**src/rtl/dwt_pass_sequencer_pkg.sv**
```systemverilog
// Shared definitions for the Haar watermarking pass sequencer: op codes, FSM states,
// step-count and log2 helpers.
package wm_pkg;

    localparam logic [2:0] OP_LOAD_HOST = 3'd0;
    localparam logic [2:0] OP_LOAD_WM   = 3'd1;
    localparam logic [2:0] OP_HPASS     = 3'd2;
    localparam logic [2:0] OP_VPASS     = 3'd3;
    localparam logic [2:0] OP_EMBED     = 3'd4;
    localparam logic [2:0] OP_STORE     = 3'd5;

    typedef enum logic [1:0] {
        S_IDLE  = 2'd0,
        S_ISSUE = 2'd1,
        S_WAIT  = 2'd2
    } seq_state_e;

    function automatic int nstep(input int levels);
        return 4 * levels + 4;
    endfunction

    function automatic int clog2(input int value);
        int r;
        r = 0;
        while ((1 << r) < value) r++;
        return r;
    endfunction

    function automatic int max2(input int a, input int b);
        return (a > b) ? a : b;
    endfunction

endpackage

```
**src/rtl/dwt_step_decode.sv**
```systemverilog
// Combinational map from job step index to the op descriptor fields.
module dwt_step_decode
    import wm_pkg::*;
#(
    parameter int HOST_WIDTH  = 256,
    parameter int HOST_HEIGHT = 256,
    parameter int WM_WIDTH    = 128,
    parameter int WM_HEIGHT   = 128,
    parameter int LEVELS      = 2,
    parameter int DIM_W       = 9
) (
    input  logic [4:0]       i_step,
    output logic [2:0]       o_op_code,
    output logic             o_op_inverse,
    output logic [2:0]       o_op_level,
    output logic [DIM_W-1:0] o_op_rows,
    output logic [DIM_W-1:0] o_op_cols
);

    localparam int EMBED_STEP = 2 + 2 * LEVELS;
    localparam int STORE_STEP = 3 + 4 * LEVELS;

    int w_s;
    int w_k;
    int w_lvl;
    int w_rows;
    int w_cols;

    always_comb begin
        w_s          = int'(i_step);
        w_k          = 0;
        w_lvl        = 0;
        w_rows       = HOST_HEIGHT;
        w_cols       = HOST_WIDTH;
        o_op_code    = OP_LOAD_HOST;
        o_op_inverse = 1'b0;
        if (w_s == 1) begin
            o_op_code = OP_LOAD_WM;
            w_rows    = WM_HEIGHT;
            w_cols    = WM_WIDTH;
        end else if (w_s >= 2 && w_s < EMBED_STEP) begin
            w_k       = w_s - 2;
            w_lvl     = w_k / 2 + 1;
            o_op_code = (w_k % 2 == 0) ? OP_HPASS : OP_VPASS;
        end else if (w_s == EMBED_STEP) begin
            o_op_code = OP_EMBED;
            w_rows    = WM_HEIGHT;
            w_cols    = WM_WIDTH;
        end else if (w_s > EMBED_STEP && w_s < STORE_STEP) begin
            // inverse walks levels back down, V before H at each level
            w_k          = w_s - EMBED_STEP - 1;
            w_lvl        = LEVELS - w_k / 2;
            o_op_inverse = 1'b1;
            o_op_code    = (w_k % 2 == 0) ? OP_VPASS : OP_HPASS;
        end else if (w_s >= STORE_STEP) begin
            o_op_code = OP_STORE;
        end
        if (w_lvl != 0) begin
            w_rows = HOST_HEIGHT >> (w_lvl - 1);
            w_cols = HOST_WIDTH >> (w_lvl - 1);
            if (o_op_code == OP_HPASS) w_cols = w_cols / 2;
            else                       w_rows = w_rows / 2;
        end
        o_op_level = 3'(w_lvl);
        o_op_rows  = DIM_W'(w_rows);
        o_op_cols  = DIM_W'(w_cols);
    end

endmodule

```
**src/rtl/dwt_pass_sequencer.sv**
```systemverilog
// Job scheduler for the Haar watermarking datapath: issues one descriptor per step and waits
// for op_done. Optional busy-cycle counter port under SEQ_CYCLE_CNT_EN.
//
// state | meaning
// IDLE  | no job; waits for start
// ISSUE | op_valid high, descriptor held until op_ready
// WAIT  | descriptor accepted; waits for op_done, watchdog running
module dwt_pass_sequencer
    import wm_pkg::*;
#(
    parameter int HOST_WIDTH  = 256,
    parameter int HOST_HEIGHT = 256,
    parameter int WM_WIDTH    = 128,
    parameter int WM_HEIGHT   = 128,
    parameter int LEVELS      = 2,
    parameter int TIMEOUT     = 1 << 20,
    parameter int DIM_W       = clog2(max2(HOST_WIDTH, HOST_HEIGHT)) + 1
) (
    input  logic             clk,
    input  logic             rst_n,
    input  logic             start,
    input  logic             abort,
    output logic             busy,
    output logic             done,
    output logic             error,
    output logic             op_valid,
    input  logic             op_ready,
    output logic [2:0]       op_code,
    output logic             op_inverse,
    output logic [2:0]       op_level,
    output logic [DIM_W-1:0] op_rows,
    output logic [DIM_W-1:0] op_cols,
    input  logic             op_done
`ifdef SEQ_CYCLE_CNT_EN
    ,
    output logic [31:0]      cycle_cnt
`endif
);

    localparam logic [1:0] ST_IDLE   = S_IDLE;
    localparam logic [1:0] ST_ISSUE  = S_ISSUE;
    localparam logic [1:0] ST_WAIT   = S_WAIT;
    localparam logic [4:0] LAST_STEP = 5'(nstep(LEVELS) - 1);

    logic [1:0]       r_state;
    logic [4:0]       r_step;
    logic [31:0]      r_wdog;
    logic             r_busy, r_done, r_error, r_op_valid, r_op_inverse;
    logic [2:0]       r_op_code, r_op_level;
    logic [DIM_W-1:0] r_op_rows, r_op_cols;

    logic             w_start_acc, w_expire;
    logic [4:0]       w_step_next;
    logic [2:0]       w_code, w_level;
    logic             w_inverse;
    logic [DIM_W-1:0] w_rows, w_cols;

    assign w_start_acc = (r_state == ST_IDLE) && start && !abort;
    assign w_expire    = (r_state == ST_WAIT) && (r_wdog == 32'(TIMEOUT - 1));
    assign w_step_next = (r_state == ST_IDLE) ? 5'd0 : r_step + 5'd1;

    dwt_step_decode #(
        .HOST_WIDTH (HOST_WIDTH),
        .HOST_HEIGHT(HOST_HEIGHT),
        .WM_WIDTH   (WM_WIDTH),
        .WM_HEIGHT  (WM_HEIGHT),
        .LEVELS     (LEVELS),
        .DIM_W      (DIM_W)
    ) u_decode (
        .i_step      (w_step_next),
        .o_op_code   (w_code),
        .o_op_inverse(w_inverse),
        .o_op_level  (w_level),
        .o_op_rows   (w_rows),
        .o_op_cols   (w_cols)
    );

    always_ff @(posedge clk or negedge rst_n) begin
        if (!rst_n) begin
            r_state      <= ST_IDLE;
            r_step       <= '0;
            r_wdog       <= '0;
            r_busy       <= 1'b0;
            r_done       <= 1'b0;
            r_error      <= 1'b0;
            r_op_valid   <= 1'b0;
            r_op_code    <= '0;
            r_op_inverse <= 1'b0;
            r_op_level   <= '0;
            r_op_rows    <= '0;
            r_op_cols    <= '0;
        end else begin
            case (r_state)
                ST_IDLE: begin
                    if (w_start_acc) begin
                        r_state    <= ST_ISSUE;
                        r_step     <= '0;
                        r_busy     <= 1'b1;
                        r_done     <= 1'b0;
                        r_error    <= 1'b0;
                        r_op_valid <= 1'b1;
                        {r_op_code, r_op_inverse, r_op_level, r_op_rows, r_op_cols} <=
                            {w_code, w_inverse, w_level, w_rows, w_cols};
                    end
                end
                ST_ISSUE: begin
                    if (abort) begin
                        r_state    <= ST_IDLE;
                        r_busy     <= 1'b0;
                        r_done     <= 1'b0;
                        r_op_valid <= 1'b0;
                    end else if (op_ready) begin
                        r_state    <= ST_WAIT;
                        r_op_valid <= 1'b0;
                        r_wdog     <= '0;
                    end
                end
                ST_WAIT: begin
                    if (abort) begin
                        r_state <= ST_IDLE;
                        r_busy  <= 1'b0;
                        r_done  <= 1'b0;
                    end else if (op_done) begin
                        if (r_step == LAST_STEP) begin
                            r_state <= ST_IDLE;
                            r_busy  <= 1'b0;
                            r_done  <= 1'b1;
                        end else begin
                            r_state    <= ST_ISSUE;
                            r_step     <= w_step_next;
                            r_op_valid <= 1'b1;
                            {r_op_code, r_op_inverse, r_op_level, r_op_rows, r_op_cols} <=
                                {w_code, w_inverse, w_level, w_rows, w_cols};
                        end
                    end else if (w_expire) begin
                        r_state <= ST_IDLE;
                        r_busy  <= 1'b0;
                        r_error <= 1'b1;
                    end else begin
                        r_wdog <= r_wdog + 32'd1;
                    end
                end
                default: r_state <= ST_IDLE;
            endcase
            // a completion we never asked for; an abort in ISSUE swallows it
            if (op_done && r_state != ST_WAIT && !(abort && r_state == ST_ISSUE))
                r_error <= 1'b1;
        end
    end

`ifdef SEQ_CYCLE_CNT_EN
    logic [31:0] r_cycle_cnt;

    always_ff @(posedge clk or negedge rst_n) begin
        if (!rst_n)                                r_cycle_cnt <= '0;
        else if (w_start_acc)                      r_cycle_cnt <= '0;
        else if (r_busy && r_cycle_cnt != '1)      r_cycle_cnt <= r_cycle_cnt + 32'd1;
    end

    assign cycle_cnt = r_cycle_cnt;
`endif

    assign busy       = r_busy;
    assign done       = r_done;
    assign error      = r_error;
    assign op_valid   = r_op_valid;
    assign op_code    = r_op_code;
    assign op_inverse = r_op_inverse;
    assign op_level   = r_op_level;
    assign op_rows    = r_op_rows;
    assign op_cols    = r_op_cols;

endmodule
```
**config.mk**
```make
export PLATFORM = ihp-sg13g2
export DESIGN_NAME = dwt_pass_sequencer
export DESIGN_NICKNAME = d
export VERILOG_FILES = /design/src/rtl/dwt_pass_sequencer_pkg.sv /design/src/rtl/dwt_step_decode.sv /design/src/rtl/dwt_pass_sequencer.sv
export SDC_FILE = /design/constraint.sdc
export NUM_CORES = 1
export LEC_CHECK = 0
export BUFFER_PORTS_ARGS = -buffer_cell sg13g2_buf_2
export CAP_MARGIN = 25
export CORE_MARGIN = 18
export CORE_UTILIZATION = 30
export CTS_CLUSTER_SIZE = 6
export DETAILED_ROUTE_END_ITERATION = 10
export PLACE_DENSITY = 0.56
export SYNTH_ARGS = -nofsm -noshare
export SYNTH_HDL_FRONTEND = slang
export SYNTH_SLANG_ARGS = --single-unit
```
**constraint.sdc**
```tcl
create_clock -name clk -period 1.41 [get_ports clk]
set_input_delay 0.2115 -clock clk [delete_from_list [all_inputs] [get_ports clk]]
set_output_delay 0.2115 -clock clk [all_outputs]
set_load 0.02 [all_outputs]
```
==> results of run 1 <==
## through the flow
stage	setup TNS [ns]	total power, mW	area [sq um]	cells	worst slack (ns)
after floorplan	0	2.69	6270	425	0.114
after global placement	0	2.86	6820	494	0.0174
after detailed placement	-0.0287	2.87	6820	494	-0.00764
after CTS	-0.0199	3.74	7090	508	-0.0108
after global routing	-1.43	3.89	7600	522	-0.0896
final	-0.00267	3.72	7600	522	-0.00258
## placed cells by master (no fill, tap or decap), types with 3 or more instances in the layout
| cell type | count |
|---|---|
| tielo | 13 |
| nor2_1 | 36 |
| buf_16 | 5 |
| or4_1 | 4 |
| nand4_1 | 27 |
| nand2_1 | 23 |
| buf_8 | 14 |
| inv_1 | 31 |
| nand3_1 | 24 |
| mux2_1 | 28 |
| nor3_2 | 10 |
| buf_2 | 32 |
| nor4_1 | 6 |
| buf_1 | 82 |
| a221oi_1 | 3 |
| xnor2_1 | 3 |
| and2_1 | 18 |
| o21ai_1 | 28 |
| buf_4 | 4 |
| nor3_1 | 12 |
| nand3b_1 | 4 |
| dfrbpq_1 | 54 |
| and3_1 | 3 |
| a21oi_1 | 11 |
| nor2b_1 | 6 |
| nand2b_1 | 5 |
| nor4_2 | 10 |
| a21o_1 | 5 |
| a22oi_1 | 11 |
## synth_stat cells, types with 3 or more instances
master,number
a21oi_1,11
a221oi_1,3
nand4_1,27
nor2b_1,6
dfrbpq_1,55
o21ai_1,28
nand3b_1,4
nor2_1,38
nand3_1,24
buf_2,5
nor3_1,19
nor4_1,16
inv_1,30
xnor2_1,3
nand2_1,23
and3_1,3
mux2_1,28
and2_1,18
or4_1,4
a22oi_1,11
a21o_1,5
nand2b_1,5
nor3_2,3
buf_1,34
## cell type report
type                            count  area [sq um]
Fill cell                        1290         12400
Multi-Input combinational cell    286          3140
Sequential cell                    55          2700
Timing Repair Buffer              128          1290
Clock buffer                        9           212
Inverter                           30           163
Tie cell                           13          94.3
Clock inverter                      1          5.44
## routing by layer
layer / vias up / wire [um]
Metal1: 1705 / -
Metal2: 1453 / 6980
Metal3: 66 / 5450
Metal4: 2 / 317
Metal5: - / 9
## state kept, by name, indices dropped and copies added, names as in the netlist, 2 cells and up
name	count
op_code	3
op_rows	3
op_level	2
r_step	5
r_state	2
op_cols	3
r_wdog	32
## power by group through the flow
stage          Sequential [mW]  Clock (mW)  Combinational [mW]
3_5_place_dp              2.40           0               0.467
2_1_floorplan             2.43           0               0.254
6_report                  2.38       0.864               0.482
3_3_place_gp              2.40           0               0.465
5_1_grt                   2.39       0.954               0.540
4_1_cts                   2.38       0.892               0.469
## final timing paths
path	startpoint	end	slack [ns]
worst max-delay path	r_wdog[0]	r_wdog[22]	-0.003
worst min-delay path	op_cols[6]	op_cols[6]	0.29
worst max register to register	r_wdog[0]	r_wdog[22]	-0.003
worst min register to register	op_cols[6]	op_cols[6]	0.29
max in group asynchronous	rst_n	r_wdog[17]	0.72
min in group asynchronous	rst_n	r_wdog[30]	0.36
## logic make-up (layout without fill, tap and decap cells)
family / Yosys count / after routing / synth area share
buffers and inverters: 71 / 168 / 0.0813
AO/OA/AOI/OAI: 58 / 58 / 0.0939
AND/OR/NAND/NOR: 197 / 197 / 0.299
other: 1 / 13 / 0.00117
XOR/XNOR: 3 / 3 / 0.00704
flip-flops: 55 / 55 / 0.436
multiplexers: 28 / 28 / 0.0822
## worst reg2reg max path, delay by kind of cell, from the launching register on
| family | cells | stage delay, ns |
|---|---|---|
| AND/OR/NAND/NOR | 4 | 0.55 |
| buffers and inverters | 3 | 0.38 |
| flip-flops | 1 | 0.19 |
| multiplexers | 1 | 0.18 |
## repair_timing
action,CTS,global route
hold endpoints to repair,0,0
gates resized for setup,5,38
endpoints found under the setup margin,25,41
pin swaps,3,22
hold buffers,0,0
setup buffers,4,14
==> flow_summary.json, run 1 <==
{
  "antenna_found_initial": 0,
  "yosys-top-cells-area": "dfrbpq_1, mux2_1, nand4_1",
  "port_buffers": 21,
  "cp-end-kind": "flip-flop",
  "p_leak_nw": 809,
  "maxCapViolCount": 0,
  "hold_violations": 0,
  "hpwl_mm": 9.56,
  "hp-class": "reg2reg",
  "die_y_um": 180,
  "critPathMaxStageDelay_ns": 0.19,
  "tightest_slew_ns": 0.290,
  "timing.hold.ws_ns": 0.291,
  "layout.nets": 529,
  "critPathTopFamily": "simple AND/OR/NAND/NOR gates",
  "finClkSkew_ns": 0.00624,
  "first_iter_violations": 253,
  "seqPwrFrac": 0.639,
  "rsz0062_at_grt": "yes",
  "setup_viol": 2,
  "crit_chain": "nand4_1, buf_4, nor4_2, buf_2, buf_1, nand3_1, nor4_2, mux2_1",
  "min_period_ns": 1.41,
  "drv_fanout": 0,
  "n_antenna_cell": 0,
  "worstPathMaxFanout": 5,
  "slowest_stage": "dfrbpq_2",
  "clkLatencyLatePin_ns": 0.18,
  "drc": 0,
  "required_ns": 1.47,
  "clk_path_buf_depth": 2,
  "fmax_mhz": 708,
  "fp-row-count": 37,
  "crit_cells": 8,
  "switching_share": 0.198,
  "setup_ws_ns": -0.00258,
  "layout-drive-gt1-share": 0.151,
  "routed_via_density": 6.18,
  "wl_per_cell_um": 24.4,
  "clk_pin_slew_worst_paths_ns": 0.03,
  "clock_sink_count": 55,
  "yosys_warnings": 1,
  "ys.flop_type": "dfrbpq_1",
  "synth_top_cell_area_share": 0.436,
  "period_share": 1.00,
  "status": "complete, but fails checks",
  "slew_headroom": 0.885,
  "utilization": 0.380,
  "grtUsagemetal3": 0.0865,
  "powerDensity_nw_per_um2": 490,
  "power_frac_comb": 0.129,
  "nWellTaps": 0,
  "firstDrtPassIters": 4,
  "overflow": 0,
  "whs_path_depth": 2,
  "rr_worst_depth": 8,
  "drv_slew": 0,
  "grt_pass1_wl_mm": 19.8,
  "gp_congestion": 0.477,
  "cts.htree.levels": 3,
  "core_sq_um": 20000,
  "critical_path_class": "reg2reg",
  "first_global_vias": 3232,
  "synth_seq_cells": 55,
  "yosysSeqAreaShare": 0.436,
  "crit_buf_inv": 3,
  "vdd_ir_drop_max_v": 0.00939,
  "p_int_mw": 2.99,
  "crit_top_cell": "nor4_2",
  "clockPowerShare": 0.232,
  "grt_max_degree": 9,
  "synth_area_per_cell_sq_um": 15.0,
  "violations": "setup timing",
  "initial_utilization": 0.309,
  "cts_tree": "built",
  "die_width_um": 180,
  "postRouteAntennaNets": 0,
  "synthCells": 413,
  "synth_area_leader_cell": "dfrbpq_1",
  "p_switching_mw": 0.738,
  "via_count": 3226,
  "netlist_area_sq_um": 6180,
  "use_metal4": 0,
  "worstPathArrival_ns": 1.47,
  "dieArea_sq_um": 32200,
  "root_buffer": "buf_8",
  "cts_buffers": 9,
  "syn_to_final_growth_pct": 23.0,
  "drt_wl_total_mm": 12.8,
  "io_pins": 35,
  "cp-start-kind": "flip-flop",
  "synth_cell_types": 30,
  "track_usage": 0.0530,
  "top_usage_layer": "Metal2",
  "metal2_usage": 0.130
}
(Power assumes the default switching activity.)
==> run 2: changes to the inputs <==
--- a/config.mk
+++ b/config.mk
@@ -6,8 +6,7 @@
 export NUM_CORES = 1
 export LEC_CHECK = 0
 export BUFFER_PORTS_ARGS = -buffer_cell sg13g2_buf_2
-export CAP_MARGIN = 25
-export CORE_MARGIN = 18
+export CAP_MARGIN = 15
 export CORE_UTILIZATION = 30
 export CTS_CLUSTER_SIZE = 6
 export DETAILED_ROUTE_END_ITERATION = 10
@@ -15,3 +14,4 @@
 export SYNTH_ARGS = -nofsm -noshare
 export SYNTH_HDL_FRONTEND = slang
 export SYNTH_SLANG_ARGS = --single-unit
+export TNS_END_PERCENT = 100
==> run 2 against run 1 <==
The run now ends clean. Setup slack improved by 0.042 ns. First-iteration DRC count fell by 28%. Via count fell by 1.3%. Routed wire length fell by 3.9%. Global-route usage barely moved. Worst hold slack got worse by 0.0076 ns. Register-to-register slack improved by 0.04 ns. Clock skew fell by 0.0033 ns. Critical path depth fell by 1. Total power fell by 0.39%. Cell area fell by 5.7%. Utilization fell by 2.2 points. Largest cell class unchanged. Highest routed layer unchanged.
==> flow_summary.json, run 2 (same netlist as run 1, synthesis figures left out) <==
{
  "port_buffers": 21,
  "core_sq_um": 20000,
  "r2r-start": "r_wdog[13]",
  "clk_pin_slew_worst_paths_ns": 0.03,
  "wl_per_cell_um": 24.3,
  "io_pins": 35,
  "fp-row-count": 37,
  "routed_via_density": 6.30,
  "drv_slew": 0,
  "postRouteAntennaNets": 0,
  "status": "completed",
  "cp-start-kind": "flip-flop",
  "drv_fanout": 0,
  "cts_buffers": 9,
  "initial_utilization": 0.309,
  "cp-startpoint": "r_wdog[13]",
  "hold_buffers": 0,
  "holdCritStartpoint": "op_cols[6]",
  "largest_register_ffs": 32,
  "p_leak_nw": 826,
  "final_common_cell": "buf_1",
  "wl_metal3_mm": 5.51,
  "powerDensity_nw_per_um2": 518,
  "clk_path_buf_depth": 2,
  "finClkSkew_ns": 0.00296,
  "crit_chain": "nand4_1, or4_1, nor3_2, buf_1, buf_2, nor4_1, mux2_1",
  "post-place-ws_ns": 0.0223,
  "antenna_found_initial": 0,
  "tightest_slew_ns": 0.249,
  "via_count": 3183,
  "finalSetupTns_ns": 0,
  "regMostFlops": "r_wdog",
  "critPathMaxStageDelay_ns": 0.28,
  "slew_headroom": 0.901,
  "layout.nets": 512,
  "cp-end-kind": "flip-flop",
  "overflow": 0,
  "critical_path_class": "reg2reg",
  "first_global_vias": 3204,
  "drt_wl_total_mm": 12.3,
  "cts.htree.levels": 3,
  "grt_max_degree": 9,
  "drc": 0,
  "setup_ws_ns": 0.0395,
  "maxCapViolCount": 0,
  "worstPathArrival_ns": 1.43,
  "required_ns": 1.47,
  "critPathTopFamily": "simple AND/OR/NAND/NOR gates",
  "root_buffer": "buf_8",
  "worstPathMaxFanout": 6,
  "routed-wl-metal4_um": 312,
  "firstDrtPassIters": 4,
  "fmax_mhz": 730,
  "min_period_ns": 1.37,
  "period_share": 0.972,
  "syn_to_final_growth_pct": 16.0,
  "slowest_stage": "or4_1",
  "nWellTaps": 0,
  "gp_congestion": 0.473,
  "reg.largest.list": "r_wdog x32, r_step x5",
  "cts_tree": "built",
  "top_layer": "Metal5",
  "hp-class": "reg2reg",
  "die_y_um": 179,
  "dieArea_sq_um": 31900,
  "die_width_um": 179,
  "crit_buf_inv": 2,
  "n_antenna_cell": 0,
  "final_cell_mix": "buf_1, dfrbpq_1, buf_2",
  "layout-drive-gt1-share": 0.137,
  "hold_violations": 0,
  "clock_sink_count": 55,
  "first_iter_violations": 181,
  "track_usage": 0.0532,
  "clkLatencyLatePin_ns": 0.18,
  "grt_pass1_wl_mm": 19.7,
  "setup_viol": 0,
  "vdd_ir_drop_max_v": 0.00757,
  "rsz0062_at_grt": "yes",
  "hpwl_mm": 9.41,
  "metal2_length_mm": 6.44
}
-- run 2: final timing paths --
kind | to | slack [ns] | cells after the start
hold / removal | op_cols[6] | 0.28 | 2
hold reg to reg | op_cols[6] | 0.28 | 2
min in group asynchronous | r_wdog[15] | 0.30 | 1
setup reg to reg | r_wdog[22] | 0.04 | 7
max in group asynchronous | error | 0.73 | 3
setup / recovery | r_wdog[22] | 0.04 | 7
-- run 2: timing repair --
action | 4_1_cts | 5_1_grt
hold endpoints to repair | 0 | 0
setup buffers | 0 | 12
gates resized for setup | 0 | 21
endpoints found under the setup margin | 0 | 33
-- run 2: power breakdown --
part | switching, mW | internal (mW)
combinational | 0.275 | 0.182
clock | 0.392 | 0.473
sequential | 0.0663 | 2.32
-- run 2: stage by stage --
stage	power [mW]	util	hold slack (ns)	cells	instance area, sq um
floorplan	2.69	-	0.306	425	6270
global placement	2.86	0.337	0.276	483	6750
detailed placement	2.87	0.337	0.277	483	6750
CTS	3.74	0.348	0.281	493	6970
global route	3.87	0.358	0.296	505	7170
finish	3.71	0.358	0.283	505	7170
-- run 2: layout make-up --
cell class	instances	area [sq um]
Clock buffer	9	212
Multi-Input combinational cell	286	3030
Clock inverter	1	5.44
Inverter	30	163
Timing Repair Buffer	111	962
Sequential cell	55	2700
Fill cell	1317	12800
Tie cell	13	94.3
-- run 2: worst register-to-register path, stage by stage, from the launching register on --
cell      delay [ns]
dfrbpq_2        0.19
nand4_1         0.24
or4_1           0.28
nor3_2          0.11
buf_1           0.11
buf_2           0.12
nor4_1          0.07
mux2_1          0.14
-- run 2: routing by layer --
layer	global-route usage	up-vias
Metal1	-	1662
Metal2	0.129	1451
Metal3	0.0876	68
Metal4	0	2
Metal5	0	-
==> run 3: changes to the inputs <==
--- a/config.mk
+++ b/config.mk
@@ -5,12 +5,12 @@
 export SDC_FILE = /design/constraint.sdc
 export NUM_CORES = 1
 export LEC_CHECK = 0
-export BUFFER_PORTS_ARGS = -buffer_cell sg13g2_buf_2
 export CAP_MARGIN = 15
 export CORE_UTILIZATION = 30
 export CTS_CLUSTER_SIZE = 6
 export DETAILED_ROUTE_END_ITERATION = 10
-export PLACE_DENSITY = 0.56
+export DONT_BUFFER_PORTS = 1
+export PLACE_DENSITY = 0.54
 export SYNTH_ARGS = -nofsm -noshare
 export SYNTH_HDL_FRONTEND = slang
 export SYNTH_SLANG_ARGS = --single-unit
==> run 3 against run 2 <==
Flip-flop and latch count stayed put. Critical endpoint is now busy. Largest cell class unchanged. Non-clock buffer count fell by 29. Highest routed layer is now Metal4. Via count down 1.2%. Cell area is 2.3% lower.
==> flow_summary.json, run 3 (same netlist as run 1, synthesis figures left out) <==
{
  "vdd_ir_drop_max_v": 0.0104,
  "syn_to_final_growth_pct": 13.3,
  "overflow": 0,
  "drc": 0,
  "cts_tree": "built",
  "io_pins": 35,
  "gp_congestion": 0.480,
  "routed-wl-metal4_um": 509,
  "root_buffer": "buf_8",
  "drv_fanout": 0,
  "slew_headroom": 0.913,
  "postRouteAntennaNets": 0,
  "maxCapViolCount": 0,
  "via_count": 3146,
  "critical_path_class": "reg2reg",
  "cp-start-kind": "flip-flop",
  "rsz0062_at_grt": "yes",
  "largest_register_ffs": 32,
  "finalSetupTns_ns": 0,
  "setup_viol": 0,
  "cp-end-kind": "flip-flop",
  "dieArea_sq_um": 31900,
  "die_width_um": 179,
  "first_global_vias": 3114,
  "clk_path_buf_depth": 2,
  "antenna_found_initial": 0,
  "nWellTaps": 0,
  "rr_worst_depth": 8,
  "final_common_cell": "buf_1",
  "grt_pass1_wl_mm": 18.9,
  "wl_metal3_mm": 5.41,
  "p_leak_nw": 838,
  "clkLatencyLatePin_ns": 0.18,
  "port_buffers": 0,
  "worstPathArrival_ns": 1.44,
  "core_sq_um": 20000,
  "n_antenna_cell": 0,
  "final_cell_mix": "buf_1, dfrbpq_1, nor2_1",
  "finClkSkew_ns": 0.00471,
  "cts_buffers": 9,
  "powerDensity_nw_per_um2": 521,
  "min_period_ns": 1.38,
  "tightest_slew_ns": 0.218,
  "reg.largest.list": "r_wdog x32, r_step x5",
  "drt_wl_total_mm": 12.2,
  "hp-class": "in2async",
  "die_y_um": 179,
  "clk_pin_slew_worst_paths_ns": 0.04,
  "layout-drive-gt1-share": 0.109,
  "fp-row-count": 37,
  "layout.nets": 483,
  "first_iter_violations": 167,
  "initial_utilization": 0.309,
  "clock_sink_count": 55,
  "regMostFlops": "r_wdog",
  "power_mw": 3.65,
  "drv_slew": 0,
  "hpwl_mm": 8.88,
  "wl_per_cell_um": 25.6,
  "period_share": 0.981,
  "cts.htree.levels": 3,
  "hold_violations": 0,
  "firstDrtPassIters": 4,
  "status": "completed",
  "track_usage": 0.0511,
  "routed_via_density": 6.61,
  "grt_max_degree": 56,
  "worstPathMaxFanout": 8,
  "fmax_mhz": 723,
  "required_ns": 1.47,
  "metal2_length_mm": 6.27
}
run 3: what timing repair did:
item | CTS | global route
setup buffers | 4 | 5
pin swaps | 2 | 15
hold buffers | 0 | 0
endpoints found under the setup margin | 26 | 34
resized for setup | 5 | 28
run 3: final timing paths:
path                            start          to  slack, ns
hold reg to reg            r_wdog[19]  r_wdog[19]       0.35
hold / removal                  rst_n  r_wdog[20]       0.14
max in group asynchronous       rst_n   r_step[4]       1.22
setup reg to reg            r_wdog[3]        busy       0.03
setup / recovery            r_wdog[3]        busy       0.03
min in group clk                abort        done       0.19
run 3: critical path, cell delays in order, from the launching register on:
cell and delay [ns]:
dfrbpq_1 0.19, nand4_1 0.13, buf_4 0.14, nor4_2 0.15, buf_2 0.13, nand3b_1 0.16
buf_2 0.14, a221oi_1 0.15, o21ai_1 0.08
run 3: area by class of cell:
cell class,count,area (sq um)
multi-input cells,286,3120
inverters,30,163
clock buffers,9,212
clock inverters,1,5.44
tie cells,13,94.3
fillers,1308,13000
repair buffers,82,713
flip-flops and latches,55,2700
run 3: stage by stage:
stage                     hold slack, ns  setup slack (ns)  utilization  cell area, sq um  cells
after floorplan                    0.306             0.114            -              6270    425
after global placement             0.320           -0.0129        0.325              6490    457
after detailed placement           0.333           -0.0662        0.325              6490    457
after CTS                          0.157           0.00427        0.338              6770    471
after global routing               0.155           -0.0586        0.350              7000    476
final                              0.138            0.0270        0.350              7000    476
run 3: power breakdown:
group	internal [mW]	switching, mW
Combinational	0.145	0.201
Clock	0.473	0.391
Sequential	2.32	0.112
run 3: per-layer routing:
layer	track usage	part of all wire
Metal5	0	0
Metal4	0	0.042
Metal2	0.123	0.51
Metal3	0.0848	0.44
